## config.mk

```make
export PLATFORM = ihp-sg13g2
export DESIGN_NAME = mem_access_arbiter
export DESIGN_NICKNAME = d
export VERILOG_FILES = /design/src/rtl/mem_arb_pkg.sv /design/src/rtl/mem_lane_align.sv /design/src/rtl/mem_access_arbiter.sv
export SDC_FILE = /design/constraint.sdc
export NUM_CORES = 1
export LEC_CHECK = 0
export CAP_MARGIN = 30
export CORE_ASPECT_RATIO = 0.5
export CORE_MARGIN = 20
export CORE_UTILIZATION = 55
export CTS_BUF_LIST = sg13g2_buf_8
export CTS_CLUSTER_DIAMETER = 60
export DETAILED_ROUTE_END_ITERATION = 12
export DONT_BUFFER_PORTS = 1
export HOLD_SLACK_MARGIN = 0.03
export PLACE_DENSITY_LB_ADDON = 0.08
export SYNTH_ARGS = -nofsm -noshare
export SYNTH_HDL_FRONTEND = slang
export SYNTH_SLANG_ARGS = --single-unit
```

## constraint.sdc

```tcl
create_clock -name clk -period 2.3 [get_ports clk]
set_clock_uncertainty 0.15 [all_clocks]
set_input_delay 0.46 -clock clk [delete_from_list [all_inputs] [get_ports clk]]
set_output_delay 0.46 -clock clk [all_outputs]
set_load 0.005 [all_outputs]
```

## src/rtl/mem_arb_pkg.sv

```systemverilog
// Shared encodings and lane helpers for the I/D memory port arbiter.
package mem_arb_pkg;

  localparam logic [1:0] MEMOP_NONE = 2'b00;
  localparam logic [1:0] MEMOP_LDS  = 2'b01;
  localparam logic [1:0] MEMOP_LDU  = 2'b10;
  localparam logic [1:0] MEMOP_ST   = 2'b11;

  localparam logic [1:0] MEMSIZE_B  = 2'b00;
  localparam logic [1:0] MEMSIZE_H  = 2'b01;
  localparam logic [1:0] MEMSIZE_W  = 2'b10;

  typedef enum logic [1:0] {
    ST_IDLE    = 2'd0,
    ST_RD_WAIT = 2'd1,
    ST_RESP    = 2'd2
  } arbState_t;

  // Byte offset after dropping the address bits finer than the access size.
  function automatic logic [1:0] alignOff(input logic [1:0] size, input logic [1:0] a);
    case (size)
      MEMSIZE_B: alignOff = a;
      MEMSIZE_H: alignOff = {a[1], 1'b0};
      default:   alignOff = 2'b00;
    endcase
  endfunction

  function automatic logic [3:0] laneMask(input logic [1:0] size, input logic [1:0] a);
    case (size)
      MEMSIZE_B: laneMask = 4'b0001 << a;
      MEMSIZE_H: laneMask = 4'b0011 << {a[1], 1'b0};
      default:   laneMask = 4'b1111;
    endcase
  endfunction

endpackage

```

## src/rtl/mem_lane_align.sv

```systemverilog
// Byte-lane steering: store enables/replicated data and load extract/extend.
module mem_lane_align
  import mem_arb_pkg::*;
(
  input  logic [1:0]  stSize,
  input  logic [1:0]  stAddrLo,
  input  logic [31:0] stData,
  output logic [3:0]  stWen,
  output logic [31:0] stDin,
  input  logic [1:0]  ldSize,
  input  logic [1:0]  ldAddrLo,
  input  logic        ldSigned,
  input  logic [31:0] ldRaw,
  output logic [31:0] ldData
);

  logic [31:0] shifted;

  assign stWen   = laneMask(stSize, stAddrLo);
  assign shifted = ldRaw >> {alignOff(ldSize, ldAddrLo), 3'b000};

  always_comb begin
    stDin = stData;
    case (stSize)
      MEMSIZE_B: stDin = {4{stData[7:0]}};
      MEMSIZE_H: stDin = {2{stData[15:0]}};
      default:   stDin = stData;
    endcase
  end

  always_comb begin
    ldData = shifted;
    case (ldSize)
      MEMSIZE_B: ldData = ldSigned ? {{24{shifted[7]}}, shifted[7:0]}  : {24'h0, shifted[7:0]};
      MEMSIZE_H: ldData = ldSigned ? {{16{shifted[15]}}, shifted[15:0]} : {16'h0, shifted[15:0]};
      default:   ldData = shifted;
    endcase
  end

endmodule

```

## src/rtl/mem_access_arbiter.sv

```systemverilog
// Single-port RAM/ROM arbiter between fetch (I) and load/store (D), one read in flight.
// Define MEM_MISALIGN_TRAP_EN to trap misaligned half/word accesses instead of forcing alignment.
module mem_access_arbiter
  import mem_arb_pkg::*;
#(
  parameter int MEM_LAT      = 1,
  parameter int RAM_SEL_BIT  = 31,
  parameter int D_STREAK_MAX = 4
) (
  input  logic        clk,
  input  logic        rst,
  input  logic        i_req,
  input  logic [31:0] i_addr,
  output logic        i_gnt,
  output logic        i_rvalid,
  output logic [31:0] i_rdata,
  input  logic        d_req,
  input  logic [1:0]  d_op,
  input  logic [1:0]  d_size,
  input  logic [31:0] d_addr,
  input  logic [31:0] d_wdata,
  output logic        d_gnt,
  output logic        d_rvalid,
  output logic [31:0] d_rdata,
  output logic        d_err,
  output logic        ram_en,
  output logic        rom_en,
  output logic [3:0]  mem_wen,
  output logic [29:0] mem_addr,
  output logic [31:0] mem_din,
  input  logic [31:0] mem_dout
);

  localparam int LW = (MEM_LAT > 1) ? $clog2(MEM_LAT) : 1;
  localparam int SW = (D_STREAK_MAX > 0) ? $clog2(D_STREAK_MAX + 1) : 1;
  localparam logic [SW-1:0] STREAK_MAX = SW'(D_STREAK_MAX);

  arbState_t   state, stateNext;
  logic [LW-1:0] latCnt, latNext;
  logic [SW-1:0] streak;
  logic        ownerD, ldSignQ;
  logic [1:0]  ldOffQ, ldSizeQ;
  logic [31:0] iRdataQ, dRdataQ, ldData;
  logic        iRvalidQ, dRvalidQ;
  logic        inIdle, dWants, pickD, pickI, startRead, misalign, capture;
  logic [3:0]  stWen;
  logic        unusedBits;

  assign unusedBits = ^i_addr[1:0];

  assign inIdle  = (state == ST_IDLE) && !rst;
  assign dWants  = d_req && (d_op != MEMOP_NONE);
  // I only overrides D once D has taken STREAK_MAX grants in a row while I waited.
  assign pickD   = inIdle && dWants && !(i_req && streak == STREAK_MAX);
  assign pickI   = inIdle && i_req && !pickD;
  assign capture = (state == ST_RD_WAIT) && (latCnt == '0);

`ifdef MEM_MISALIGN_TRAP_EN
  assign misalign = (d_size == MEMSIZE_H) ? d_addr[0]
                  : (d_size != MEMSIZE_B) && (d_addr[1:0] != 2'b00);
`else
  assign misalign = 1'b0;
`endif

  assign mem_addr = pickI ? i_addr[31:2] : d_addr[31:2];

  mem_lane_align uAlign (
    .stSize  (d_size),
    .stAddrLo(d_addr[1:0]),
    .stData  (d_wdata),
    .stWen   (stWen),
    .stDin   (mem_din),
    .ldSize  (ldSizeQ),
    .ldAddrLo(ldOffQ),
    .ldSigned(ldSignQ),
    .ldRaw   (mem_dout),
    .ldData  (ldData)
  );

  always_comb begin
    i_gnt     = 1'b0;
    d_gnt     = 1'b0;
    d_err     = 1'b0;
    ram_en    = 1'b0;
    rom_en    = 1'b0;
    mem_wen   = 4'b0000;
    startRead = 1'b0;
    stateNext = state;
    latNext   = latCnt;
    case (state)
      ST_IDLE: begin
        if (pickD) begin
          d_gnt = 1'b1;
          if (misalign) begin
            d_err = 1'b1;
          end else if (d_op == MEMOP_ST) begin
            // Stores complete in the grant cycle; ROM stores are refused.
            if (d_addr[RAM_SEL_BIT]) begin
              ram_en  = 1'b1;
              mem_wen = stWen;
            end else begin
              d_err = 1'b1;
            end
          end else begin
            ram_en    = d_addr[RAM_SEL_BIT];
            rom_en    = !d_addr[RAM_SEL_BIT];
            startRead = 1'b1;
          end
        end else if (pickI) begin
          i_gnt     = 1'b1;
          ram_en    = i_addr[RAM_SEL_BIT];
          rom_en    = !i_addr[RAM_SEL_BIT];
          startRead = 1'b1;
        end
        if (startRead) begin
          stateNext = ST_RD_WAIT;
          latNext   = LW'(MEM_LAT - 1);
        end
      end
      ST_RD_WAIT: begin
        if (latCnt == '0) stateNext = ST_RESP;
        else              latNext   = latCnt - 1'b1;
      end
      ST_RESP:  stateNext = ST_IDLE;
      default:  stateNext = ST_IDLE;
    endcase
  end

  always_ff @(posedge clk) begin
    if (rst) begin
      state    <= ST_IDLE;
      latCnt   <= '0;
      streak   <= '0;
      ownerD   <= 1'b0;
      ldOffQ   <= 2'b00;
      ldSizeQ  <= 2'b00;
      ldSignQ  <= 1'b0;
      iRdataQ  <= '0;
      dRdataQ  <= '0;
      iRvalidQ <= 1'b0;
      dRvalidQ <= 1'b0;
    end else begin
      state    <= stateNext;
      latCnt   <= latNext;
      iRvalidQ <= 1'b0;
      dRvalidQ <= 1'b0;
      if (pickD)
        streak <= !i_req ? '0 : (streak == STREAK_MAX) ? streak : streak + 1'b1;
      else if (state == ST_IDLE)
        streak <= '0;
      if (startRead) begin
        ownerD  <= pickD;
        ldOffQ  <= d_addr[1:0];
        ldSizeQ <= d_size;
        ldSignQ <= (d_op == MEMOP_LDS);
      end
      // Data is valid on the last wait cycle, so rvalid lands in RESP.
      if (capture) begin
        if (ownerD) begin
          dRdataQ  <= ldData;
          dRvalidQ <= 1'b1;
        end else begin
          iRdataQ  <= mem_dout;
          iRvalidQ <= 1'b1;
        end
      end
    end
  end

  assign i_rvalid = iRvalidQ;
  assign d_rvalid = dRvalidQ;
  assign i_rdata  = iRdataQ;
  assign d_rdata  = dRdataQ;

endmodule

```

* Yosys cells after proc, flatten, opt, wreduce, memory -nomap -nowiden
Index checks and enable logic that the tools add are counted.
Storage, ports and cells: bits of input ports 136, output and inout bits 137, word-level logic and storage cells 98, register bits 78
Operators by class: muxes and demuxes 45, reductions and logical operators 25, shift-type cells 3, equal/unequal tests 9, bitwise gates (word level) 3, add/subtract/negate cells 2
Operator list (number):
- one-hot mux 32 bit (2 select lines) | 2
- two-way mux 32 bit | 2
- >> shifter 32 x 5 -> 32 bit | 1
- two-way mux 30 bit | 1
- two-way mux 1 bit | 26
- two-way mux 4 bit | 4
- two-way mux 3 bit | 4
- AND reduction 2 bit | 5
- equality test 2 x 1 -> 1 bit, second input constant | 4
- logical AND 1 bit | 8
- one-hot mux 2 bit (2 select lines) | 2
- one-hot mux 4 bit (2 select lines) | 1
- logical NOT 2 bit | 3
- nonzero test 2 bit | 3
- logical NOT 1 bit | 5
- two-way mux 2 bit | 2
- left shift 1 x 2 -> 4 bit, first input constant | 1
- left shift 2 x 2 -> 4 bit, first input constant | 1
- adder 3 x 1 -> 3 bit, second input constant | 1
- equality test 3 bit, second input constant | 1
- inequality test 3 bit, second input constant | 1
- NOT 1 bit | 3
- equality test 2 bit, second input constant | 1
- inequality test 2 x 1 -> 1 bit, second input constant | 1
- other kinds (4) | 4

* Longest topological paths before layout
Gate-level depths: netlist of run 1.
word-level depth 11, gate-level depth with buffers 9, gate-level depth less buffers 6

* Cells and area by module
Synthesis of run 1 repeated with hierarchy kept, for this count alone.
Unflattened totals: cells, all modules 561, area total of the unflattened synthesis 8683.7 um2
Modules (own cells, without submodules):
- mem_access_arbiter | area each 6856.6 um2, cells an instance 400, instances 1, seq. area each 3772.1 um2
- mem_lane_align | area each 1827.1 um2, cells an instance 161, instances 1, seq. area each 0.0 um2

* Least setup slack after synthesis of run 1
OpenSTA, ideal clock, no wires.
path kind input port to output port, start input port rst, end output port mem_addr[10], slack 0.460 ns, data arrival time 1.230 ns, cell stages on the path 7, path buffers 3, path through buf_1 nor3_1 nand2_1 a21oi_1 buf_2 buf_2 mux2_1
Between the ends: word-level cells in the longest chain between the ends 7, elaborated cells between the ends (all ways) 8, classes of those cells 1 x mux; 7 x reduce/logical
RTL lines:
- start: declaration | line mem_access_arbiter.sv:11 | input logic rst,
- logical NOT 1 bit (*) | line mem_access_arbiter.sv:51 | assign inIdle = (state == ST_IDLE) && !rst;
- logical AND 1 bit (*) | line mem_access_arbiter.sv:51
- logical AND 1 bit (2 in series) | line mem_access_arbiter.sv:54 | assign pickD = inIdle && dWants && !(i_req && streak == STREAK_MAX);
- logical NOT 1 bit | line mem_access_arbiter.sv:55 | assign pickI = inIdle && i_req && !pickD;
- logical AND 1 bit (*) | line mem_access_arbiter.sv:55
- two-way mux 30 bit (*) | line mem_access_arbiter.sv:65 | assign mem_addr = pickI ? i_addr[31:2] : d_addr[31:2];
- end: declaration | line mem_access_arbiter.sv:29 | output logic [29:0] mem_addr,
Every way passes the cells marked *; elsewhere a longest branch is shown, timed or not.

* Worst setup path in the final report of run 1
start register state[1], end output port mem_addr[0]
Between the ends: word-level cells in the longest chain between the ends 7, elaborated cells between the ends (all ways) 8, classes of those cells 1 x mux; 7 x reduce/logical
RTL lines:
- start: declaration | line mem_access_arbiter.sv:38 | arbState_t state, stateNext;
- start signal: assignment | line mem_access_arbiter.sv:143 | state <= stateNext;
- logical NOT 2 bit (*) | line mem_access_arbiter.sv:51
- logical AND 1 bit (*) | line mem_access_arbiter.sv:51
- logical AND 1 bit (2 in series) | line mem_access_arbiter.sv:54
- logical NOT 1 bit | line mem_access_arbiter.sv:55
- logical AND 1 bit (*) | line mem_access_arbiter.sv:55
- two-way mux 30 bit (*) | line mem_access_arbiter.sv:65
Marks and branches as above.

==> run metrics, run 1 <==
root buffer selected by CTS=sg13g2_buf_8; sum of negative setup slack=0 ns; insertion delay of the later-clocked pin in the worst-skew pair=0.23 ns; worst-path cell with the longest stage delay=sg13g2_dfrbpq_1; clock sink total=77; maximum number of pins on one net before global-route repair=79; Via density=6.22; fmax=493 MHz; delay contributed by the slowest stage of the critical path=0.22 ns; number of well-tap cells placed=0; Post-Synthesis Mean Instance Area=15.7 sq um; final estimated routing congestion in global placement=0.811; share of the synthesized area in the top cell type=45.8%; first-pass GRT wire length=31000 um; final std cell area, no fill=8970 sq um; Commonest cells post-synth=123 x sg13g2_nand2_1, 77 x sg13g2_dfrbpq_1, 61 x sg13g2_a21oi_1; Metal4 wire len=677 um; sw frac=17.8%; post-synthesis instance area=8230 sq um; Synth Instances=523; mux cell area share after synthesis=13.9%; minimum clock period=2.03 ns; most repeated library cell on the critical path=sg13g2_buf_2; unique cell type count in the Yosys netlist=28; clock-pin transition on the worst setup and hold timing paths=0.03 ns; global route overflow=0; biggest fanout along the worst timing path=7; final period utilization=88.1%; Lkg Pwr=378 nW; routed wire length per instance=36.4 um; path category of the worst min-delay check=input port to flop; max layer used=Metal4; total number of yosys warnings=1; TritonCTS clock tree=done; Critical Path RT=1.69 ns; most area-hungry cell type in the Yosys netlist=sg13g2_dfrbpq_1; DRC violation count after routing=0; DIE HEIGHT=127 um; Max rail drop VDD=0.0218 V; Worst setup SP type=flop; sequential power share=61.4%; Worst EP arrival=1.42 ns; drt first-iter violations=252; setup violation total in the final timing report=0; share of post-route cells with drive strength above 1=4.87%; TritonRoute pass-1 iters=4; antenna violations before repair=0; nature of the critical path endpoint=output port; RSZ-0062 raised after global routing=no; Area growth, synth to finish=8.97%; # Max-Cap Violations=0; number of H-tree levels=4; top cells by area, synth=sg13g2_dfrbpq_1 46%, sg13g2_mux2_1 13%, sg13g2_nand2_1 11%, sg13g2_a21oi_1 6.7%, sg13g2_a221oi_1 4.6%; compound-gate portion of the synthesized area=14.7%; HPWL reported at the end of detailed placement=18200 um; launch point of the worst hold path=rst; post-CTS sizing=0; Max transition margin=79.0%; Power Internal=0.00259 W; Final Hold Viols=0; core area=14400 sq um; violations in the final reports=max-fanout violations; number of buffers inserted by post-CTS setup repair=0; total cell area at the placement stage=8550 sq um; GRT Overall Usage=10.7%; post-route antenna net violation count=0; power dissipated by switching net loads=0.000562 W; initial cell density of the core=57.3%; beginning of the worst register-to-register path=ldOffQ[1]$_SDFFE_PP0P_; power density relative to cell area=352 nW/um^2; I/O pin cnt=273; post-synthesis share of cell area spent on and, or, nand and nor gates=17.4%; Die Width=213 um; commonest register cell after synthesis=sg13g2_dfrbpq_1; number of buffers added by the clock tree synthesis step=17; flip-flop and latch count after synthesis=77; transition time at the pin with the least slew margin=0.527 ns; total via count in the routed design=3699; Buffers & Inverters on Critical Path=2; Metal2 layer wirelength in the final routing=9740 um; total length of routed Metal3 wires=11200 um; most numerous cell in the Yosys netlist=sg13g2_nand2_1; critical path class=flop to output port; launch point of the critical path=state[1]$_SDFFE_PP0P_; Inserted Diodes=0; via count of the first global-routing pass=3875; number of slew-limit violations in the final report=0; largest family of logic cells by synthesized area=simple AND/OR/NAND/NOR gates; Die Area=27000 sq um; proportion of synthesized chip area in sequential cells=45.8%; gate family responsible for the most delay along the worst path=buffers and inverters; chain of cells forming the critical path=or2_1, nor3_2, a21oi_1, buf_2, buf_2, mux2_1; part of the total power dissipated in the clock network=28.1%; cts-stage hold buffer count=0; Total Nets Final=730; number of input and output port buffers inserted=0; number of placement rows=22; number of max-fanout violations in the final report=1; worst-case clock buffer depth=2; XOR/XNOR Fraction of Synth Area=0%; Routed Wire Length=21700 um; combinational share of power=10.6%; result of the run=complete, but fails checks
==> power by group through the flow <==
| stage | clock network [W] | registers [W] | logic [W] |
|---|---|---|---|
| detailed placement | 0 | 0.00196 | 0.000330 |
| floorplan | 0 | 0.00194 | 0.000300 |
| finish | 0.000885 | 0.00194 | 0.000334 |
| CTS | 0.000902 | 0.00194 | 0.000333 |
| global route | 0.000953 | 0.00194 | 0.000368 |
| global placement | 0 | 0.00196 | 0.000328 |
==> layout make-up <==
cell class	count	area, sq um
clock buffers	17	401
fillers	727	5400
tie cells	77	559
clock inverters	3	16.3
multi-input cells	359	3790
inverters	35	192
flip-flops and latches	77	3770
repair buffers	27	241
==> placed cells by master (no fill, tap or decap), types with 6 or more instances in the layout <==
cell type / count
sg13g2_dfrbpq_1: 77
sg13g2_nand2b_1: 8
sg13g2_nor2_1: 12
sg13g2_nor2b_1: 18
sg13g2_and2_1: 7
sg13g2_mux2_1: 59
sg13g2_tiehi: 77
sg13g2_o21ai_1: 20
sg13g2_buf_1: 21
sg13g2_a21oi_1: 61
sg13g2_buf_8: 19
sg13g2_a221oi_1: 26
sg13g2_nand2_1: 123
sg13g2_nor3_1: 6
sg13g2_inv_1: 37
==> worst register-to-register path: cells and delay by family, from the launching register on <==
kind | cells | stage delay, ns
AOI/OAI and AO/OA | 2 | 0.55
buffers and inverters | 2 | 0.47
and+or+nand+nor | 2 | 0.25
DFF | 1 | 0.24
muxes | 1 | 0.14
==> layer usage <==
layer	GRT usage, %	vias to the layer above
Metal2	23.1	1706
Metal4	0.254	0
Metal1	-	1888
Metal3	19.8	105
Metal5	0	-
==> registers in the layout, summed over array words and instances (netlist names), 2 cells and up <==
name	count
d_rdata	32
i_rdata	32
ldOffQ	2
ldSizeQ	2
state	2
streak	3
==> worst paths after layout <==
path / slack (ns) / endpoint / depth (start not counted)
worst max-delay path: 0.27 / mem_addr[0] / 6
worst min-delay path: 0.14 / streak[1]$_SDFFE_PP0P_ / 1
worst max register to register: 0.36 / d_rdata[18]$_SDFFE_PP0P_ / 7
worst min register to register: 0.16 / i_rdata[17]$_SDFFE_PP0P_ / 2
==> per-stage QoR <==
stage | worst slack, ns | power, W | utilization [%] | hold slack (ns) | cells
global route | 0.138 | 0.00327 | 62.4 | 0.142 | 595
CTS | 0.255 | 0.00317 | 62.4 | 0.151 | 595
floorplan | 0.460 | 0.00224 | - | 0.135 | 599
detailed placement | 0.288 | 0.00229 | 59.5 | 0.160 | 575
finish | 0.273 | 0.00316 | 62.4 | 0.137 | 595
global placement | 0.285 | 0.00228 | 59.5 | 0.155 | 575
==> logic make-up after synthesis <==
group / Yosys count
and+or+nand+nor: 183
other: 1
AOI/OAI and AO/OA: 115
muxes: 61
DFF: 77
buffers and inverters: 86
Power figures use the tool's default switching activity.
==> run 2, diff against run 1 <==
--- a/config.mk
+++ b/config.mk
@@ -8,7 +8,7 @@
 export CAP_MARGIN = 30
 export CORE_ASPECT_RATIO = 0.5
 export CORE_MARGIN = 20
-export CORE_UTILIZATION = 55
+export CORE_UTILIZATION = 39
 export CTS_BUF_LIST = sg13g2_buf_8
 export CTS_CLUSTER_DIAMETER = 60
 export DETAILED_ROUTE_END_ITERATION = 12
@@ -17,4 +17,5 @@
 export PLACE_DENSITY_LB_ADDON = 0.08
 export SYNTH_ARGS = -nofsm -noshare
 export SYNTH_HDL_FRONTEND = slang
+export SYNTH_HIERARCHICAL = 1
 export SYNTH_SLANG_ARGS = --single-unit
==> run 2 against run 1 <==
  * The flow still finishes with violations (max-fanout violations)
  * Sequential share of layout area down 1.8 points
  * Global-route usage decreased by 2.5 points
  * Clock-buffer cell count unchanged
  * Sequential cell count unchanged
  * Area after synthesis grew 5.5%
  * Register-to-register slack better by 0.10 ns
  * Critical path type unchanged
  * Highest routed layer unchanged
==> run metrics, run 2 <==
Worst EP arrival=1.48 ns (+0.06 ns); delay contributed by the slowest stage of the critical path=0.20 ns (-0.02 ns); Max transition margin=80.0% (+1.1 points); chain of cells forming the critical path=nor2_1, a21oi_2, or2_2, inv_8, buf_8, buf_1, buf_8, mux2_1; HPWL reported at the end of detailed placement=18800 um (+2.9%); result of the run=complete, but fails checks; worst-case setup slack after placement=0.242 ns (-0.0459 ns); Die Area=36500 sq um (+36%); drt first-iter violations=234 (-7.1%); sequential power share=61.2% (-0.2 points); mux cell area share after synthesis=14.1% (+0.22 points); final estimated routing congestion in global placement=0.661 (-19%); sw frac=17.7% (-0.12 points); setup violation total in the final timing report=0 (unchanged); post-synthesis instance area=8680 sq um (+5.5%); Max rail drop VDD=0.00422 V (-81%); number of H-tree levels=4 (unchanged); total via count in the routed design=3967 (+7.2%); Commonest cells post-synth=161 x sg13g2_nand2_1, 82 x sg13g2_a21oi_1, 77 x sg13g2_dfrbpq_1; Inserted Diodes=0 (unchanged); cts-stage hold buffer count=0 (unchanged); minimum clock period=2.09 ns (+0.0653 ns); DIE HEIGHT=146 um (+15%); share of the synthesized area in the top cell type=43.4% (-2.4 points); top cells by area, synth=sg13g2_dfrbpq_1 43%, sg13g2_nand2_1 13%, sg13g2_mux2_1 11%, sg13g2_a21oi_1 8.6%, sg13g2_mux4_1 3.1%; TritonRoute pass-1 iters=4 (unchanged); RSZ-0062 raised after global routing=no; initial cell density of the core=40.4% (-17 points); global route overflow=0 (unchanged); sum of negative setup slack=0 ns (unchanged); worst-case clock buffer depth=2 (unchanged); post-route antenna net violation count=0 (unchanged); fmax=478 MHz (-3.1%); maximum number of pins on one net before global-route repair=81 (+2.5%); Routed Wire Length=22600 um (+4.6%); I/O pin cnt=273 (unchanged); combinational share of power=9.9% (-0.7 points); proportion of synthesized chip area in sequential cells=43.4% (-2.4 points); part of the total power dissipated in the clock network=28.9% (+0.8 points); most numerous cell in the Yosys netlist=sg13g2_nand2_1; number of well-tap cells placed=0 (unchanged); via count of the first global-routing pass=4138 (+6.8%); core area=21500 sq um (+50%); Power Internal=0.00256 W (-1.1%); violations in the final reports=max-fanout violations; number of buffers inserted by post-CTS setup repair=0 (unchanged); clock-pin transition on the worst setup and hold timing paths=0.03 ns (about the same); antenna violations before repair=0 (unchanged); routed wire length per instance=35.2 um (-3.4%); Final Hold Viols=0 (unchanged); number of max-fanout violations in the final report=1 (unchanged); biggest fanout along the worst timing path=8 (+1); commonest cells after routing, fill and taps aside=161 x sg13g2_nand2_1, 82 x sg13g2_a21oi_1, 77 x sg13g2_dfrbpq_1, 77 x sg13g2_tiehi, 53 x sg13g2_mux2_1; Worst setup SP type=flop; number of input and output port buffers inserted=0 (unchanged); compound-gate portion of the synthesized area=12.2% (-2.5 points); number of buffers added by the clock tree synthesis step=17 (unchanged); commonest register cell after synthesis=sg13g2_dfrbpq_1; Lkg Pwr=796 nW (+110%); share of post-route cells with drive strength above 1=4.19% (-0.68 points); Via density=6.16 (-0.91%); insertion delay of the later-clocked pin in the worst-skew pair=0.23 ns (about the same); Die Width=251 um (+18%); flip-flop and latch count after synthesis=77 (unchanged); TritonCTS clock tree=done; transition time at the pin with the least slew margin=0.500 ns (-0.0266 ns); largest family of logic cells by synthesized area=simple AND/OR/NAND/NOR gates; unique cell type count in the Yosys netlist=35 (+25%); GRT Overall Usage=8.17% (-2.5 points); post-CTS sizing=0 (unchanged); Critical Path RT=1.69 ns (about the same); worst-path cell with the longest stage delay=sg13g2_dfrbpq_1; total number of yosys warnings=4 (+3); number of placement rows=27 (+23%); post-route setup slack=0.208 ns (-0.0653 ns); Synth Instances=561 (+7.3%); power density relative to cell area=332 nW/um^2 (-5.6%); Total Nets Final=779 (+6.7%); DRC violation count after routing=0 (unchanged); number of slew-limit violations in the final report=0 (unchanged); most area-hungry cell type in the Yosys netlist=sg13g2_dfrbpq_1; clock sink total=77 (unchanged); Area growth, synth to finish=8.07%; root buffer selected by CTS=sg13g2_buf_8; path category of the worst min-delay check=input port to flop; post-synthesis share of cell area spent on and, or, nand and nor gates=22.6% (+5.2 points); Hold Worst Slack=0.147 ns (+0.00974 ns); most common cell after layout, fill and taps aside=sg13g2_nand2_1; final period utilization=91.0% (+2.8 points); Post-Synthesis Mean Instance Area=15.5 sq um (-1.7%); nature of the critical path endpoint=output port; first-pass GRT wire length=33000 um (+6.4%); XOR/XNOR Fraction of Synth Area=0% (unchanged); most repeated library cell on the critical path=sg13g2_buf_8; # Max-Cap Violations=0 (unchanged); power dissipated by switching net loads=0.000551 W (-1.9%); critical path class=flop to output port
[run 2: logic make-up after synthesis]
| group | count (synthesis) |
|---|---|
| AND/OR/NAND/NOR | 246 |
| buffers and inverters | 63 |
| multiplexers | 60 |
| flip-flops | 77 |
| AO/OA/AOI/OAI | 114 |
| other | 1 |
[run 2: routing by layer]
| metal | share of wire, % | wire length [um] | track usage, % |
|---|---|---|---|
| Metal2 | 53 | 12000 | 19.9 |
| Metal5 | 0 | 0 | 0 |
| Metal4 | 2.4 | 543 | 0.179 |
| Metal3 | 45 | 10100 | 13.3 |
[run 2: path summary, 6_finish.rpt]
kind | start | endpoint | slack (ns) | cells past startpoint
min reg2reg | d_rdata[21]$_SDFFE_PP0P_ | d_rdata[21]$_SDFFE_PP0P_ | 0.16 | 2
max reg2reg | ldOffQ[0]$_SDFFE_PP0P_ | d_rdata[25]$_SDFFE_PP0P_ | 0.46 | 8
max | streak[0]$_SDFFE_PP0P_ | mem_addr[23] | 0.21 | 8
min | rst | streak[0]$_SDFFE_PP0P_ | 0.15 | 1
[run 2: worst max-delay path, delay by kind of cell (launching register included)]
family	cells	cell delay, ns
AOI/OAI and AO/OA	1	0.13
buffers and inverters	4	0.38
DFF	1	0.20
muxes	1	0.18
and+or+nand+nor	2	0.35
[run 2: per-stage QoR]
step / total power, W / util (%) / std cells / area [sq um]
after floorplan: 0.00219 / - / 637 / 9240
after global placement: 0.00223 / 41.7 / 624 / 8970
after detailed placement: 0.00223 / 41.7 / 624 / 8970
after CTS: 0.00314 / 43.6 / 644 / 9380
after global routing: 0.00323 / 43.6 / 644 / 9380
final: 0.00312 / 43.6 / 644 / 9380
[run 2: power groups by stage]
| stage | clock network (W) | logic (W) | registers (W) |
|---|---|---|---|
| floorplan | 0 | 0.000283 | 0.00191 |
| global placement | 0 | 0.000305 | 0.00193 |
| detailed placement | 0 | 0.000307 | 0.00193 |
| CTS | 0.000921 | 0.000309 | 0.00191 |
| global route | 0.000974 | 0.000341 | 0.00191 |
| finish | 0.000900 | 0.000308 | 0.00191 |
[run 2: area by class of cell]
| type | instances | area, sq um |
|---|---|---|
| clock buffers | 17 | 401 |
| clock inverters | 3 | 16.3 |
| fillers | 1307 | 12100 |
| inverters | 16 | 99.8 |
| multi-input cells | 420 | 4260 |
| flip-flops and latches | 77 | 3770 |
| tie cells | 77 | 559 |
| repair buffers | 34 | 279 |
==> run 3, diff against run 2 <==
--- a/config.mk
+++ b/config.mk
@@ -14,7 +14,7 @@
 export DETAILED_ROUTE_END_ITERATION = 12
 export DONT_BUFFER_PORTS = 1
 export HOLD_SLACK_MARGIN = 0.03
-export PLACE_DENSITY_LB_ADDON = 0.08
+export SLEW_MARGIN = 20
 export SYNTH_ARGS = -nofsm -noshare
 export SYNTH_HDL_FRONTEND = slang
 export SYNTH_HIERARCHICAL = 1
==> run 3 against run 2 <==
  * Clock power decreased by 0.8%
  * Sequential share of layout area increased by 0.10 points
  * Hold slack got worse by 0.0033 ns
  * Core utilization decreased by 0.11 points
  * Highest routed layer unchanged
  * Wire length decreased by 0.78%
  * Final area decreased by 0.25%
  * Via count increased by 1.0%
  * Critical path type unchanged
  * Global-route usage decreased by 0.13 points
  * First-iteration DRC count increased by 4.7%
  * The flow still finishes with violations (max-fanout violations)
==> run metrics, run 3 (synthesis gave the netlist of run 2 again) <==
Worst Reg-to-Reg Cells=8 (unchanged); part of the total power dissipated in the clock network=28.7% (-0.2 points); power density relative to cell area=332 nW/um^2 (about the same); Die Width=251 um (unchanged); Area growth, synth to finish=7.79%; GRT Overall Usage=8.04% (-0.13 points); maximum number of pins on one net before global-route repair=81 (unchanged); Worst setup SP type=flop; Power Internal=0.00256 W (-0.11%); worst hold stages=1 (unchanged); violations in the final reports=max-fanout violations; number of fillers in the final layout=1304 (-0.23%); global route overflow=0 (unchanged); number of H-tree levels=4 (unchanged); number of buffers inserted by post-CTS setup repair=0 (unchanged); Via density=6.21 (+0.88%); beginning of the worst register-to-register path=ldOffQ[0]$_SDFFE_PP0P_; logic depth of the worst path, buffers included=6 (-2); worst-case clock buffer depth=2 (unchanged); Final Hold Viols=0 (unchanged); I/O pin cnt=273 (unchanged); sw frac=17.6% (-0.11 points); biggest fanout along the worst timing path=8 (unchanged); Lkg Pwr=796 nW (about the same); cts-stage hold buffer count=0 (unchanged); TritonRoute pass-1 iters=4 (unchanged); power dissipated by switching net loads=0.000546 W (-0.87%); clock-pin transition on the worst setup and hold timing paths=0.03 ns (about the same); GRT Metal2 Usage=19.8% (-0.095 points); gate family responsible for the most delay along the worst path=simple AND/OR/NAND/NOR gates; antenna violations before repair=0 (unchanged); number of well-tap cells placed=0 (unchanged); Max rail drop VDD=0.00497 V (+18%); number of slew-limit violations in the final report=0 (unchanged); Critical R2R Capture=d_rdata[10]$_SDFFE_PP0P_; path category of the worst min-delay check=input port to flop; number of buffers added by the clock tree synthesis step=17 (unchanged); number of max-fanout violations in the final report=1 (unchanged); core area=21500 sq um (unchanged); nature of the critical path endpoint=output port; Max transition margin=80.2% (+0.12 points); Critical Path RT=1.69 ns (about the same); combinational share of power=9.9% (about the same); root buffer selected by CTS=sg13g2_buf_8; placed cells=625 (+0.16%); transition time at the pin with the least slew margin=0.497 ns (-0.00295 ns); Metal3 capacity usage during global routing=13.0% (-0.25 points); most common cell after layout, fill and taps aside=sg13g2_nand2_1; Worst EP arrival=1.41 ns (-0.07 ns); Buffers & Inverters on Critical Path=2 (-2); global routing's busiest layer=Metal2; via count of the first global-routing pass=4028 (-2.7%); chain of cells forming the critical path=nor2_1, a21oi_2, or2_2, inv_8, buf_1, mux2_1; post-CTS sizing=0 (unchanged); total via count in the routed design=4008 (+1.0%); setup violation total in the final timing report=0 (unchanged); number of input and output port buffers inserted=0 (unchanged); minimum clock period=2.02 ns (-0.0709 ns); crit path to=mem_addr[12]; post-layout instance count excluding filler cells=645 (+0.16%); RSZ-0062 raised after global routing=no; Metal2 layer wirelength in the final routing=11900 um (-0.55%); Metal4 Track Usage GR=0.0238% (-0.15 points); # Max-Cap Violations=0 (unchanged); share of post-route cells with drive strength above 1=4.03% (-0.16 points); result of the run=complete, but fails checks; clock sink total=77 (unchanged); commonest cells after routing, fill and taps aside=161 x sg13g2_nand2_1, 82 x sg13g2_a21oi_1, 77 x sg13g2_dfrbpq_1, 77 x sg13g2_tiehi, 53 x sg13g2_mux2_1; delay contributed by the slowest stage of the critical path=0.24 ns (+0.04 ns); Routed Wire Length=22500 um (-0.78%); total length of routed Metal3 wires=10100 um (about the same); final estimated routing congestion in global placement=0.675 (+2.1%); Metal4 wire len=437 um (-20%); number of placement rows=27 (unchanged); launch point of the critical path=streak[0]$_SDFFE_PP0P_; routed wire length per instance=34.8 um (-0.94%); DIE HEIGHT=146 um (unchanged); post-route antenna net violation count=0 (unchanged); register-to-register setup slack=0.53 ns (+0.07 ns); insertion delay of the later-clocked pin in the worst-skew pair=0.23 ns (about the same); TritonCTS clock tree=done; sequential power share=61.4% (+0.2 points); final period utilization=87.9% (-3.1 points); initial cell density of the core=40.4% (unchanged); DRC violation count after routing=0 (unchanged); first-pass GRT wire length=32000 um (-3.1%); Inserted Diodes=0 (unchanged); HPWL reported at the end of detailed placement=18700 um (-0.43%); Total Nets Final=780 (+0.13%); fmax=495 MHz (+3.5%); worst-path cell with the longest stage delay=sg13g2_mux2_1; Die Area=36500 sq um (unchanged); sum of negative setup slack=0 ns (unchanged); drt first-iter violations=245 (+4.7%); critical path class=flop to output port
-- run 3: cell count changes in the layout (fill, tap and decap cells not counted) --
| cell | before | now |
|---|---|---|
| sg13g2_buf_1 | 32 | 34 |
| sg13g2_buf_8 | 19 | 17 |
| sg13g2_buf_2 | 0 | 1 |
-- run 3: final cells by class --
class	instances	area, sq um	share of cell area [%]
tie	77	559	5.97
multi-input combinational	420	4260	45.5
clock buffer	17	401	4.28
inverter	16	99.8	1.07
sequential	77	3770	40.3
clock inverter	3	16.3	0.174
timing repair buffer	35	256	2.73
-- run 3: power groups by stage --
stage	Combinational, W	Clock (W)	Sequential [W]
global placement	0.000298	0	0.00193
floorplan	0.000283	0	0.00191
detailed placement	0.000302	0	0.00193
global route	0.000337	0.000964	0.00191
CTS	0.000304	0.000914	0.00191
finish	0.000308	0.000893	0.00191
-- run 3: layer usage --
metal   share of wire, %  vias to the layer above
Metal4               1.9                        0
Metal3                45                       80
Metal2                53                     1884
Metal1                 -                     2044
Metal5                 0                        -
-- run 3: worst register-to-register path, stage by stage, from the launching register on --
cell	delay, ns
sg13g2_dfrbpq_1	0.21
sg13g2_nor2b_2	0.17
sg13g2_mux2_1	0.19
sg13g2_a221oi_1	0.22
sg13g2_nand3_1	0.30
sg13g2_buf_1	0.20
sg13g2_o21ai_1	0.06
sg13g2_nand2_1	0.08
sg13g2_a21oi_1	0.07
-- run 3: how the worst min path moves through the flow --
stage                                        start                        to  slack [ns]
after floorplan               ldSignQ$_SDFFE_PP0P_      ldSignQ$_SDFFE_PP0P_        0.13
after global placement    i_rdata[21]$_SDFFE_PP0P_  i_rdata[21]$_SDFFE_PP0P_        0.16
after detailed placement  i_rdata[21]$_SDFFE_PP0P_  i_rdata[21]$_SDFFE_PP0P_        0.16
after CTS                                      rst    streak[0]$_SDFFE_PP0P_        0.16
after global routing                           rst    streak[0]$_SDFFE_PP0P_        0.16
final                                          rst    streak[0]$_SDFFE_PP0P_        0.14
-- run 3: through the flow --
stage	total power (W)	worst slack [ns]	hold slack, ns	area (sq um)	util, %
6_report	0.00311	0.278	0.144	9360	43.5
5_1_grt	0.00321	0.169	0.162	9360	43.5
4_1_cts	0.00313	0.265	0.159	9360	43.5
3_5_place_dp	0.00223	0.328	0.161	8940	41.6
3_3_place_gp	0.00222	0.376	0.160	8940	41.6
2_1_floorplan	0.00219	0.476	0.132	9240	-
